<file path="config.mk">
export PLATFORM = ihp-sg13g2
export DESIGN_NAME = pc_next_unit
export DESIGN_NICKNAME = d
export VERILOG_FILES = /design/src/rtl/pc_next_unit.sv
export SDC_FILE = /design/constraint.sdc
export NUM_CORES = 1
export LEC_CHECK = 0
export BUFFER_PORTS_ARGS = -buffer_cell sg13g2_buf_4
export CAP_MARGIN = 25
export CORE_ASPECT_RATIO = 0.7
export CORE_MARGIN = 18
export CORE_UTILIZATION = 33
export CTS_BUF_LIST = sg13g2_buf_16
export CTS_CLUSTER_SIZE = 7
export DETAILED_ROUTE_END_ITERATION = 12
export PLACE_DENSITY = 0.54
export SLEW_MARGIN = 20
export SYNTH_ARGS = -nofsm -noshare
export SYNTH_HDL_FRONTEND = slang
export SYNTH_SLANG_ARGS = --single-unit
</file>
<file path="constraint.sdc">
create_clock -name clk -period 5.7 [get_ports clk]
set_input_delay 0.57 -clock clk [delete_from_list [all_inputs] [get_ports clk]]
set_output_delay 0.57 -clock clk [all_outputs]
set_load 0.03 [all_outputs]
</file>
<file path="src/rtl/pc_next_unit.sv">
// Purpose : program-counter sequencer with branch/jump/jr selection and a one-cycle misaligned-jr trap.
// Latency : single cycle; controls sampled at edge N set pc after edge N (pc_plus4/branch_taken are combinational).
// Backpressure: en=0 is a full stall; pc, state, epc, exc and retire_cnt all hold.
module pc_next_unit #(
    parameter int unsigned      WIDTH      = 32,
    parameter logic [WIDTH-1:0] RESET_PC   = 32'h0000_0000,
    parameter logic [WIDTH-1:0] EXC_VECTOR = 32'h0000_0180
) (
    input  logic             clk,
    input  logic             rst,
    input  logic             en,
    input  logic             branch,
    input  logic             branch_ne,
    input  logic             zero,
    input  logic             jump,
    input  logic             jr,
    input  logic [WIDTH-1:0] offset_sl2,
    input  logic [25:0]      jump_index,
    input  logic [WIDTH-1:0] reg_target,
    output logic [WIDTH-1:0] pc,
    output logic [WIDTH-1:0] pc_plus4,
    output logic             branch_taken,
    output logic             exc,
    output logic [WIDTH-1:0] epc,
    output logic [31:0]      retire_cnt
);

    // RUN: normal sequencing. TRAP: the one cycle spent at the exception vector.
    typedef enum logic [0:0] {
        ST_RUN  = 1'b0,
        ST_TRAP = 1'b1
    } state_t;

    state_t           state_q, state_d;
    logic [WIDTH-1:0] pc_q, pc_d;
    logic [WIDTH-1:0] epc_q, epc_d;
    logic             exc_q, exc_d;
    logic [31:0]      retire_cnt_q, retire_cnt_d;

    logic [WIDTH-1:0] branch_target;
    logic [WIDTH-1:0] jump_target;
    logic             jr_misaligned;

    // Target arithmetic; all sums wrap modulo 2^WIDTH by construction.
    always_comb begin
        pc_plus4      = pc_q + WIDTH'(4);
        branch_target = pc_plus4 + offset_sl2;
        jump_target   = {pc_plus4[WIDTH-1:28], jump_index, 2'b00};
        branch_taken  = branch & (zero ^ branch_ne);
        jr_misaligned = |reg_target[1:0];
    end

    // Next-state and next-PC selection; jr outranks jump, which outranks a taken branch.
    always_comb begin
        state_d      = state_q;
        pc_d         = pc_q;
        epc_d        = epc_q;
        exc_d        = exc_q;
        retire_cnt_d = retire_cnt_q;

        if (en) begin
            retire_cnt_d = retire_cnt_q + 32'd1;
            case (state_q)
                ST_RUN: begin
                    if (jr) begin
                        if (jr_misaligned) begin
                            pc_d    = EXC_VECTOR;
                            epc_d   = pc_q;
                            exc_d   = 1'b1;
                            state_d = ST_TRAP;
                        end else begin
                            pc_d = reg_target;
                        end
                    end else if (jump) begin
                        pc_d = jump_target;
                    end else if (branch_taken) begin
                        pc_d = branch_target;
                    end else begin
                        pc_d = pc_plus4;
                    end
                end
                ST_TRAP: begin
                    // Control-flow inputs are ignored while the handler's first slot issues.
                    pc_d    = pc_plus4;
                    exc_d   = 1'b0;
                    state_d = ST_RUN;
                end
                default: begin
                    pc_d    = pc_plus4;
                    exc_d   = 1'b0;
                    state_d = ST_RUN;
                end
            endcase
        end
    end

    // State registers with synchronous reset that overrides the stall.
    always_ff @(posedge clk) begin
        if (rst) begin
            state_q      <= ST_RUN;
            pc_q         <= RESET_PC;
            epc_q        <= '0;
            exc_q        <= 1'b0;
            retire_cnt_q <= 32'd0;
        end else begin
            state_q      <= state_d;
            pc_q         <= pc_d;
            epc_q        <= epc_d;
            exc_q        <= exc_d;
            retire_cnt_q <= retire_cnt_d;
        end
    end

    assign pc         = pc_q;
    assign epc        = epc_q;
    assign exc        = exc_q;
    assign retire_cnt = retire_cnt_q;

endmodule

</file>
==> results by group, run 1 <==
Power
  – Total Power: 0.001969 W
  – Cell Pwr Density: between 100 and 150 mW/mm2
  – Max rail drop VDD: 0.001923 V
  – Pleak: 1627 nW

Timing
  – Unrepaired setup endpoints after global routing: no
  – Final Critical Period: 4.017 ns
  – Slew @ Worst Pin: 0.5676 ns
  – Post-Route Skew: 0.01947 ns
  – Worst setup margin: around 1.7 ns
  – Peak Freq: 249.0 MHz
  – Hold Vio Cnt, Final: 0
  – Period utilization: 70.47%
  – Final Max Tran Viols: 0
  – Finish-stage setup viols: 0
  – Max-fanout violation count: 1
  – Post-route setup TNS: 0 ns
  – Slew headroom: between 70% and 80%

Setup path
  – CP Class: reg2reg
  – Critical path fanouts, max: 8
  – CP startpoint kind: flip-flop
  – Critical path data arrival time: about 4.1 ns
  – Worst Reg-to-Reg Cells: 18
  – Req. time, crit path: between 5 and 6 ns
  – Crit. End Element: flip-flop

Drt
  – Detail Route Antenna Nets: 0
  – Via density: roughly 5.7
  – DR iter-0 viols: 351
  – WL/cell: between 20 and 30 um
  – Remaining DRCs: 0
  – Vias: between 8,000 and 9,000
  – Post-Route WL: 41,220 um
  – TritonRoute pass-1 iters: 4

Clock network
  – Clock sinks: a little under 100
  – Number of buffers created by CTS: 17
  – H-tree level count: 4
  – # hold bufs at CTS: 0
  – Worst-case clock buffer depth: 2
  – Root buf cell: buf_16
  – CTS tree: done
  – Resize count post-CTS: 0
  – Post-CTS setup buffer count: 0
  – Clk slew on worst S/H paths: 0.03 ns
  – Clock network latency to the later pin of the worst-skew pair: 0.23 ns

Floorplan
  – Die Wd: 287.2 um
  – Initial Util: around a third
  – Std cell rows: 46
  – Tap cell count: 0
  – Core area: 0.04357 mm2
  – DIE HEIGHT: 211.8 um
  – Die area: around 0.061 mm2
  – Ports: 228

Global route
  – First-pass GRT wire length: 62,010 um
  – Largest net degree at the start of global routing: 17
  – Total grt overflow: 0
  – GRT Total Usage: under 10%
  – Initial antenna violation count: 0
  – Vias in the first global route: 8,751

Yosys
  – Syn Area/Cell: 12.82 um2
  – Seq/Total Area, Yosys: between 30% and 40%
  – Post-Syn Instances: 1,137
  – Synth Flop Type: dfrbpq_1
  – Post-Syn Area: 0.01458 mm2
  – Synth cell types: 38
  – #FFs+latches synth: 98
  – Syn. warnings: 1

Placement
  – Hpwl dp: roughly 34,000 um
  – GP Congestion: 0.5238
  – Setup slack at placement: 1.683 ns
  – Number of port buffers: 227
  – Placed Instance Area: around 0.018 mm2

Outcome
  – Failing checks: max-fanout violations
  – Status: complete, but fails checks

Layout
  – Area Growth Syn to Fin: 31.62%
  – Fin util: ~44%
  – Diode count: 0
  – Nets: between 1,500 and 2,000
  – Finished layout cell area: 0.01919 mm2
  – Fill count: 2,742
  – Fraction of layout cells with a size suffix above 1: roughly 17%

Run
  – Max_cap viols: 0

Hold path
  – Hold path depth: 2
  – Hold WC Path Type: reg2reg
-- report_power, final --
group	internal [W]	switching [W]	total [W]
clock network	0.000438	0.000235	0.000674
registers	0.000955	0.0000152	0.000970
logic	0.000134	0.000191	0.000325
-- cells in the mapped netlist (7+ instances only) --
library cell,instances,area (um2)
and4_1,10,145.2
buf_2,13,117.9
nor2b_1,14,127.0
a22oi_1,30,325.5
nand4_1,8,87.09
nand2_1,163,1183
a221oi_1,33,479.0
inv_1,56,304.8
dfrbpq_1,98,4801
nand3b_1,9,114.3
a21o_1,7,88.91
nand2b_1,7,63.50
o21ai_1,106,961.6
and3_1,13,165.1
xnor2_1,88,1277
buf_1,86,624.2
nor3_1,38,344.7
nor2_1,132,958.0
or2_1,8,72.58
a21oi_1,102,925.3
nand3_1,33,299.4
xor2_1,29,420.9
and2_1,16,145.2
-- stage by stage --
step                      hold WS [ns]  instances
after floorplan                 0.3541       1234
after global placement          0.2748       1442
after detailed placement        0.2813       1442
after CTS                       0.2881       1473
after global routing            0.2938       1473
final                           0.2854       1473
-- cell type report --
cell class                 count  area, um2  share of cell area (%)
multi-input combinational    873       8569                   44.67
sequential                    98       4801                   25.02
timing repair buffer         315       3934                   20.50
clock buffer                  17      771.1                   4.019
tie                           98      711.2                   3.707
inverter                      58      323.0                   1.683
clock inverter                14      76.20                  0.3972
-- cell families (layout without fill, tap and decap cells) --
family                    after synthesis  after routing  synth area share (%)
other                                   1             98               0.04979
buffers and inverters                 165            404                 8.228
muxes                                   4              4                0.4979
DFF                                    98             98                 32.94
xor gates and xnor gates              117            117                 11.65
and+or+nand+nor                       472            472                 27.36
AOI/OAI and AO/OA                     280            280                 19.27
-- flip-flops by register name, summed over array words and instances (netlist names) --
| register | flops |
|---|---|
| pc | 32 |
| state_q | 1 |
| exc | 1 |
| retire_cnt | 32 |
| epc | 32 |
-- critical path, cell delays in order, from the launching register on --
cell,delay [ns]
dfrbpq_1,0.24
and4_1,0.31
nand4_1,0.53
nor4_2,0.37
a21oi_1,0.12
or2_1,0.12
a221oi_1,0.33
nor2_1,0.10
a22oi_1,0.10
nand3_1,0.16
a221oi_1,0.38
a221oi_1,0.20
or3_1,0.21
a22oi_1,0.13
nor3_2,0.10
xnor2_1,0.11
a21o_1,0.14
nand3_1,0.08
a221oi_1,0.13
-- path summary, 6_finish.rpt --
kind,startpoint,to,slack [ns]
worst max-delay path,pc[4]$_SDFFE_PP0P_,pc[30]$_SDFFE_PP0P_,1.68
worst min-delay path,exc$_SDFFE_PP0P_,exc$_SDFFE_PP0P_,0.29
worst max register to register,pc[4]$_SDFFE_PP0P_,pc[30]$_SDFFE_PP0P_,1.68
worst min register to register,exc$_SDFFE_PP0P_,exc$_SDFFE_PP0P_,0.29
-- cell usage in the layout, fill, tap and decap left out, types with 33 or more instances in the layout --
cell type / count
nor3_1: 38
inv_1: 70
nand2_1: 163
a221oi_1: 33
dfrbpq_1: 98
xnor2_1: 88
buf_1: 88
buf_4: 227
tiehi: 98
nand3_1: 33
nor2_1: 132
a21oi_1: 102
o21ai_1: 106
-- metal layers --
metal	GRT usage [%]	vias to the layer above	share of wire [%]	wire (um)
Metal5	0	-	0	0
Metal2	21.10	3852	51	21170
Metal3	15.05	147	47	19260
Metal4	0	0	1.9	787
Metal1	-	4468	-	-
Note: power is estimated with default switching activity, not from simulation.
==> run 2, diff against run 1 <==
- PLACE_DENSITY: 0.54 -> 0.56
- clock period: 5.7 -> 3.3 ns (I/O delays scaled with it)
==> run 2 against run 1 <==
Compared with the run above:
- the flow still finishes with violations (max-fanout violations)
- wire length grew 2.8%
- highest routed layer is now Metal5
- final cell count is 5.0% higher
- register-to-register slack worse by 1.6 ns
- largest power group unchanged
- first-iteration DRC count increased by 25%
- sequential cell count unchanged
- largest cell class unchanged
- critical endpoint is now pc[31]$_SDFFE_PP0P_
- via count grew 4.6%
==> results by group, run 2 (synthesis gave the netlist of run 1 again) <==
Outcome
  – Status: complete, but fails checks (unchanged)
  – Failing checks: max-fanout violations (unchanged)

Clock network
  – Number of buffers created by CTS: 17 (unchanged)
  – Clock sinks: 98 (unchanged)
  – Worst-case clock buffer depth: 2 (unchanged)
  – CTS tree: done (unchanged)
  – Clk slew on worst S/H paths: 0.03 ns (about the same)
  – Clock network latency to the later pin of the worst-skew pair: 0.23 ns (about the same)
  – H-tree level count: 4 (unchanged)
  – # hold bufs at CTS: 0 (unchanged)
  – Root buf cell: buf_16 (unchanged)

Power
  – Sw Pwr: 0.0007667 W (was 0.0004413 W)
  – Clock share of power: 33.9% (was 34.2%)
  – Max rail drop VDD: 0.002298 V (was 0.001923 V)
  – Flop pwr share: 49.0% (was 49.2%)
  – Net Sw Frac: 22.42% (was 22.41%)
  – Pleak: 1582 nW (was 1627 nW)
  – Cell Pwr Density: 172.5 mW/mm2 (was 102.7 mW/mm2)
  – Total Power: 0.003420 W (was 0.001969 W)
  – Internal power: 0.002652 W (was 0.001526 W)
  – Logic gate share of total power: 17.1% (was 16.5%)

Layout
  – Commonest non-fill, non-tap cells in the layout: buf_4, nand2_1, buf_1 (was buf_4, nand2_1, nor2_1)
  – Finished layout cell area: 0.01982 mm2 (was 0.01919 mm2)
  – Register area: 0.004810 mm2 (was 0.004801 mm2)
  – Fraction of layout cells with a size suffix above 1: 18.36% (was 17.38%)
  – Diode count: 0 (unchanged)
  – Area Growth Syn to Fin: 35.98% (was 31.62%)
  – Area of the multi-input gates: 0.008604 mm2 (was 0.008569 mm2)
  – Most common cell after layout, fill and taps aside: buf_4 (unchanged)
  – Nets: 1,632 (was 1,559)
  – Fill count: 2,769 (was 2,742)

Hold path
  – Hold Path End: epc[27]$_SDFFE_PP0P_ (was exc$_SDFFE_PP0P_)
  – Hold path depth: 2 (unchanged)
  – Hold Startpoint: rst (was exc$_SDFFE_PP0P_)
  – Hold WC Path Type: in2reg (was reg2reg)

Global route
  – Total grt overflow: 0 (unchanged)
  – First-pass GRT wire length: 63,010 um (was 62,010 um)
  – Vias in the first global route: 8,820 (was 8,751)
  – Initial antenna violation count: 0 (unchanged)
  – GRT Total Usage: 8.984% (was 8.899%)
  – Largest net degree at the start of global routing: 17 (unchanged)

Floorplan
  – Std cell rows: 46 (unchanged)
  – Tap cell count: 0 (unchanged)
  – Core area: 0.04357 mm2 (unchanged)
  – Die area: 0.06084 mm2 (unchanged)
  – Initial Util: 33.46% (unchanged)
  – DIE HEIGHT: 211.8 um (unchanged)
  – Die Wd: 287.2 um (unchanged)
  – Ports: 228 (unchanged)

Drt
  – Via density: 5.723 (was 5.748)
  – Detail Route Antenna Nets: 0 (unchanged)
  – Remaining DRCs: 0 (unchanged)
  – DR iter-0 viols: 438 (was 351)
  – TritonRoute pass-1 iters: 5 (was 4)
  – Post-Route WL: 42,370 um (was 41,220 um)
  – Vias: 8,854 (was 8,467)
  – WL/cell: 27.39 um (was 27.98 um)

Setup path
  – CP Class: reg2reg (unchanged)
  – CP startpoint kind: flip-flop (unchanged)
  – Worst Reg-to-Reg Cells: 23 (was 18)
  – RR Endpoint: pc[31]$_SDFFE_PP0P_ (was pc[30]$_SDFFE_PP0P_)
  – Req. time, crit path: 3.40 ns (was 5.79 ns)
  – R2r setup slk: 0.05 ns (was 1.68 ns)
  – Critical path data arrival time: 3.35 ns (was 4.11 ns)
  – Critical path fanouts, max: 7 (was 8)
  – Crit. End Element: flip-flop (unchanged)
  – R2r startpoint: pc[4]$_SDFFE_PP0P_ (unchanged)

Timing
  – Max-fanout violation count: 1 (unchanged)
  – Slew @ Worst Pin: 0.4458 ns (was 0.5676 ns)
  – Final Critical Period: 3.248 ns (was 4.017 ns)
  – Hold Vio Cnt, Final: 0 (unchanged)
  – Peak Freq: 307.9 MHz (was 249.0 MHz)
  – Post-Route Skew: 0.01435 ns (was 0.01947 ns)
  – Period utilization: 98.43% (was 70.47%)
  – Finish-stage setup viols: 0 (unchanged)
  – Unrepaired setup endpoints after global routing: yes (was no)
  – Slew headroom: 82.22% (was 77.36%)
  – Final Max Tran Viols: 0 (unchanged)

Placement
  – GP Congestion: 0.5254 (was 0.5238)
  – Hpwl dp: 34,950 um (was 34,190 um)
  – Placed Instance Area: 0.01861 mm2 (was 0.01834 mm2)
  – Number of port buffers: 227 (unchanged)

Run
  – Max_cap viols: 0 (unchanged)
[run 2: changes by cell type in the layout (fill, tap and decap cells not counted), moves of 5 or more]
cell,before,now
buf_1,88,145
buf_2,0,11
buf_4,227,232
dfrbpq_1,98,93
dfrbpq_2,0,5
[run 2: layer usage]
layer / part of all wire [%] / wire length, um / vias to the layer above / global-route usage [%]
Metal5: 0.11 / 45 / - / 0
Metal4: 2.6 / 1096 / 4 / 0
Metal3: 47 / 19750 / 165 / 15.34
Metal2: 51 / 21470 / 4063 / 21.11
Metal1: - / - / 4622 / -
[run 2: layout make-up]
cell class	instances	area share, %
clock inverter	15	0.4119
clock buffer	17	3.890
multi-input combinational	873	43.41
inverter	58	1.638
sequential	98	24.27
timing repair buffer	388	22.80
tie	98	3.588
[run 2: what timing repair did]
item                       CTS  global route
gates resized for setup      1            20
setup buffers                2            36
setup endpoints to repair    2            12
pin swaps                    3            38
[run 2: power groups by stage]
stage | clock network, W | logic [W] | registers (W)
floorplan | 0 | 0.000320 | 0.00170
global placement | 0 | 0.000571 | 0.00169
detailed placement | 0 | 0.000572 | 0.00169
CTS | 0.00119 | 0.000575 | 0.00168
global route | 0.00124 | 0.000643 | 0.00168
finish | 0.00116 | 0.000585 | 0.00168
[run 2: through the flow]
step / setup WS [ns] / std cells / utilization, % / hold WS, ns / TNS (ns)
finish: 0.05174 / 1547 / 45.50 / 0.2687 / 0
global route: -0.1932 / 1547 / 45.50 / 0.2222 / -0.5134
floorplan: 0.004077 / 1234 / - / 0.3541 / 0
detailed placement: -0.07457 / 1477 / 42.72 / 0.2814 / -0.1410
CTS: 0.005368 / 1511 / 44.72 / 0.2195 / 0
global placement: 0.06639 / 1477 / 42.72 / 0.2802 / 0
[run 2: how the worst max path moves through the flow]
stage | from | endpoint | slack, ns
2_1_floorplan | pc[6]$_SDFFE_PP0P_ | pc[31]$_SDFFE_PP0P_ | 0.004
3_3_place_gp | pc[3]$_SDFFE_PP0P_ | pc[31]$_SDFFE_PP0P_ | 0.07
3_5_place_dp | pc[2]$_SDFFE_PP0P_ | pc[31]$_SDFFE_PP0P_ | -0.07
4_1_cts | pc[2]$_SDFFE_PP0P_ | pc[30]$_SDFFE_PP0P_ | 0.005
5_1_grt | pc[4]$_SDFFE_PP0P_ | pc[31]$_SDFFE_PP0P_ | -0.19
6_report | pc[4]$_SDFFE_PP0P_ | pc[31]$_SDFFE_PP0P_ | 0.05
[run 2: critical path, cell delays in order, from the launching register on]
cell,delay [ns]
dfrbpq_2,0.22
nand4_1,0.14
buf_2,0.14
buf_4,0.10
or3_1,0.17
a21oi_1,0.09
a221oi_1,0.06
a221oi_1,0.29
a21o_2,0.19
buf_2,0.08
a221oi_1,0.09
nand3_1,0.08
nand3_1,0.10
a221oi_1,0.19
buf_2,0.14
a221oi_1,0.09
or3_1,0.21
a22oi_1,0.12
nor3_2,0.07
buf_2,0.09
mux2_1,0.13
o21ai_1,0.06
a221oi_1,0.16
a21oi_2,0.08
==> run 3, diff against run 2 <==
- ABC_AREA: not set -> 1
- PLACE_DENSITY: 0.56 -> 0.57
==> run 3 against run 2 <==
Compared with the run above:
- the flow finishes with violations (max-fanout violations, negative setup slack)
- clock skew fell by 0.0032 ns
- largest power group unchanged
- hold slack improved by 0.018 ns
- total power rose by 3.1%
- synthesized cell count fell by 11%
- largest cell class unchanged
- clock power barely moved
- sequential cell count did not move
- combinational power rose by 13%
- die area fell by 11%
- register-to-register slack got worse by 0.096 ns
- count of clock-buffer cells in the layout did not move
- via count fell by 9.0%
==> results by group, run 3 <==
Global route
  – Initial antenna violation count: 0 (unchanged)
  – First-pass GRT wire length: 57,060 um (was 63,010 um)
  – Vias in the first global route: 8,423 (was 8,820)
  – Largest net degree at the start of global routing: 17 (unchanged)
  – Total grt overflow: 0 (unchanged)
  – GRT Total Usage: 9.317% (was 8.984%)

Timing
  – Period utilization: 101.3% (was 98.43%)
  – Peak Freq: 299.0 MHz (was 307.9 MHz)
  – Post-route setup TNS: -0.09772 ns (was 0 ns)
  – Unrepaired setup endpoints after global routing: yes (unchanged)
  – Slew headroom: 88.71% (was 82.22%)
  – Final Critical Period: 3.344 ns (was 3.248 ns)
  – Hold Vio Cnt, Final: 0 (unchanged)
  – Final Max Tran Viols: 0 (unchanged)
  – Hold slack final: 0.2868 ns (was 0.2687 ns)
  – Worst setup margin: -0.04444 ns (was 0.05174 ns)
  – Slew @ Worst Pin: 0.2830 ns (was 0.4458 ns)
  – Max-fanout violation count: 1 (unchanged)
  – Post-Route Skew: 0.01118 ns (was 0.01435 ns)
  – Finish-stage setup viols: 3 (was 0)

Outcome
  – Status: complete, but fails checks (unchanged)
  – Failing checks: max-fanout violations, negative setup slack (was max-fanout violations)

Yosys
  – Cell with the most instances after synthesis: inv_1 (was nand2_1)
  – Post-synthesis simple-gate area fraction: 27.63% (was 27.36%)
  – Top cells by area, synth: dfrbpq_1, a21oi_1, inv_1 (was dfrbpq_1, xnor2_1, nand2_1)
  – Synth cell types: 37 (was 38)
  – Post-Syn Instances: 1,013 (was 1,137)
  – Synth Flop Type: dfrbpq_1 (unchanged)
  – Yosys top cell by area: dfrbpq_1 (unchanged)
  – Syn Area/Cell: 12.53 um2 (was 12.82 um2)
  – Synth cell count leaders: inv_1, a21oi_1, nand2_1 (was nand2_1, nor2_1, o21ai_1)
  – Post-synthesis compound-gate area fraction: 21.11% (was 19.27%)
  – Post-Syn Area: 0.01270 mm2 (was 0.01458 mm2)
  – XOR/XNOR Fraction of Synth Area: 2.858% (was 11.65%)
  – #FFs+latches synth: 98 (unchanged)
  – Syn. warnings: 1 (unchanged)
  – Seq/Total Area, Yosys: 37.82% (was 32.94%)
  – Yosys top cell area share: 37.82% (was 32.94%)
  – Main combinational cell family by area after synthesis: simple AND/OR/NAND/NOR gates (unchanged)
  – Post-synthesis mux area share: 0% (was 0.4979%)

Placement
  – GP Congestion: 0.5339 (was 0.5254)
  – Number of port buffers: 227 (unchanged)
  – Hpwl dp: 32,340 um (was 34,950 um)

Clock network
  – # hold bufs at CTS: 0 (unchanged)
  – Clock network latency to the later pin of the worst-skew pair: 0.22 ns (was 0.23 ns)
  – Root buf cell: buf_16 (unchanged)
  – Clk slew on worst S/H paths: 0.03 ns (about the same)
  – Number of buffers created by CTS: 17 (unchanged)
  – CTS tree: done (unchanged)
  – Clock sinks: 98 (unchanged)
  – H-tree level count: 4 (unchanged)
  – Worst-case clock buffer depth: 2 (unchanged)

Setup path
  – CP startpoint: pc[2]$_SDFFE_PP0P_ (was pc[4]$_SDFFE_PP0P_)
  – Crit. End Element: flip-flop (unchanged)
  – Req. time, crit path: 3.39 ns (was 3.40 ns)
  – Top delay family on crit path: simple AND/OR/NAND/NOR gates (was compound AO/OA/AOI/OAI gates)
  – Critical path fanouts, max: 4 (was 7)
  – Slowest cell delay on critical path: 0.20 ns (was 0.29 ns)
  – Critical Path Stages: 36 (was 23)
  – R2r startpoint: pc[2]$_SDFFE_PP0P_ (was pc[4]$_SDFFE_PP0P_)
  – WP buf/inv: 13 (was 5)
  – Critical path data arrival time: 3.43 ns (was 3.35 ns)
  – CP Class: reg2reg (unchanged)
  – Worst Reg-to-Reg Cells: 36 (was 23)
  – Worst path most repeated cell: buf_1 (was a221oi_1)
  – Slowest cell on crit path: nor4_2 (was a221oi_1)
  – CP startpoint kind: flip-flop (unchanged)

Power
  – Cell Pwr Density: 188.4 mW/mm2 (was 172.5 mW/mm2)
  – Pleak: 1301 nW (was 1582 nW)
  – Max rail drop VDD: 0.01036 V (was 0.002298 V)
  – Total Power: 0.003526 W (was 0.003420 W)

Drt
  – DR WL Metal4: 665 um (was 1096 um)
  – Remaining DRCs: 0 (unchanged)
  – WL/cell: 25.62 um (was 27.39 um)
  – Post-Route WL: 38,710 um (was 42,370 um)
  – Metal3 wire length: 19,030 um (was 19,750 um)
  – TritonRoute pass-1 iters: 5 (unchanged)
  – Vias: 8,059 (was 8,854)
  – Detail Route Antenna Nets: 0 (unchanged)
  – Metal2 Wirelength: 19,000 um (was 21,470 um)
  – Via density: 5.334 (was 5.723)
  – DR iter-0 viols: 415 (was 438)

Floorplan
  – Core area: 0.03800 mm2 (was 0.04357 mm2)
  – Ports: 228 (unchanged)
  – Die area: 0.05411 mm2 (was 0.06084 mm2)
  – Tap cell count: 0 (unchanged)
  – Initial Util: 33.41% (was 33.46%)
  – Die Wd: 270.4 um (was 287.2 um)
  – DIE HEIGHT: 200.1 um (was 211.8 um)
  – Std cell rows: 43 (was 46)

Layout
  – Commonest non-fill, non-tap cells in the layout: buf_4, buf_1, inv_1 (was buf_4, nand2_1, buf_1)
  – Nets: 1,597 (was 1,632)
  – Area Growth Syn to Fin: 47.45% (was 35.98%)
  – Fill count: 2,397 (was 2,769)
  – Fraction of layout cells with a size suffix above 1: 23.89% (was 18.36%)
  – Register area: 0.004805 mm2 (was 0.004810 mm2)
  – Area of the multi-input gates: 0.006704 mm2 (was 0.008604 mm2)
  – Diode count: 0 (unchanged)
  – Most common cell after layout, fill and taps aside: buf_4 (unchanged)

Hold path
  – Hold Startpoint: epc[1]$_SDFFE_PP0P_ (was rst)
  – Hold WC Path Type: reg2reg (was in2reg)
  – Hold path depth: 2 (unchanged)

Run
  – Max_cap viols: 0 (unchanged)
[run 3: cell types whose count changed in the layout (fill, tap and decap cells not counted), moves of 34 or more]
cell and change:
inv_1 +94, nand2_1 -77, xnor2_1 -65, nand2_2 +45
buf_1 +36, nor2_1 -34
[run 3: worst paths after layout]
| path | to | slack [ns] |
|---|---|---|
| setup / recovery | pc[22]$_SDFFE_PP0P_ | -0.04 |
| hold / removal | epc[1]$_SDFFE_PP0P_ | 0.29 |
| setup reg to reg | pc[22]$_SDFFE_PP0P_ | -0.04 |
| hold reg to reg | epc[1]$_SDFFE_PP0P_ | 0.29 |
[run 3: cells by family (layout without fill, tap and decap cells)]
family,count (synthesis),in the layout
compound gates,262,262
xor+xnor,25,25
buf+inv,215,616
flops,98,98
other cells,1,98
simple gates,412,412
[run 3: stage by stage]
stage	util [%]	setup slack [ns]	cell area (um2)	instances
4_1_cts	48.29	0.006473	18350	1486
3_5_place_dp	45.42	-0.08526	17260	1422
6_report	49.27	-0.04444	18720	1511
2_1_floorplan	-	-0.09526	13400	1110
3_3_place_gp	45.42	-0.02320	17260	1422
5_1_grt	49.27	-0.3522	18720	1511
[run 3: worst register-to-register path: cells and delay by family, from the launching register on]
| kind | cells | stage delay [ns] |
|---|---|---|
| DFF | 1 | 0.18 |
| AOI/OAI and AO/OA | 2 | 0.14 |
| and+or+nand+nor | 20 | 1.94 |
| buffers and inverters | 13 | 0.81 |
| xor gates and xnor gates | 1 | 0.14 |
[run 3: per-layer routing]
layer   track usage, %  vias up  part of all wire, %
Metal3           16.88      126                   49
Metal5               0        -                0.031
Metal2           20.73     3630                   49
Metal4         0.01625        5                  1.7
Metal1               -     4298                    -
[run 3: power by group]
| group | switching [W] | internal (W) | total [W] |
|---|---|---|---|
| Clock | 0.000395 | 0.000756 | 0.00115 |
| Combinational | 0.000386 | 0.000277 | 0.000663 |
| Sequential | 0.0000348 | 0.00168 | 0.00171 |
[run 3: cell type report]
type / instances / area share, %
Multi-Input combinational cell: 699 / 35.81
Inverter: 167 / 5.040
Sequential cell: 98 / 25.67
Timing Repair Buffer: 418 / 25.15
Clock inverter: 14 / 0.4071
Clock buffer: 17 / 4.119
Tie cell: 98 / 3.800
[run 3: repair_timing]
action | CTS | global route
pin swaps | 4 | 32
resized for setup | 1 | 54
setup buffers | 33 | 35
setup endpoints to repair | 4 | 19
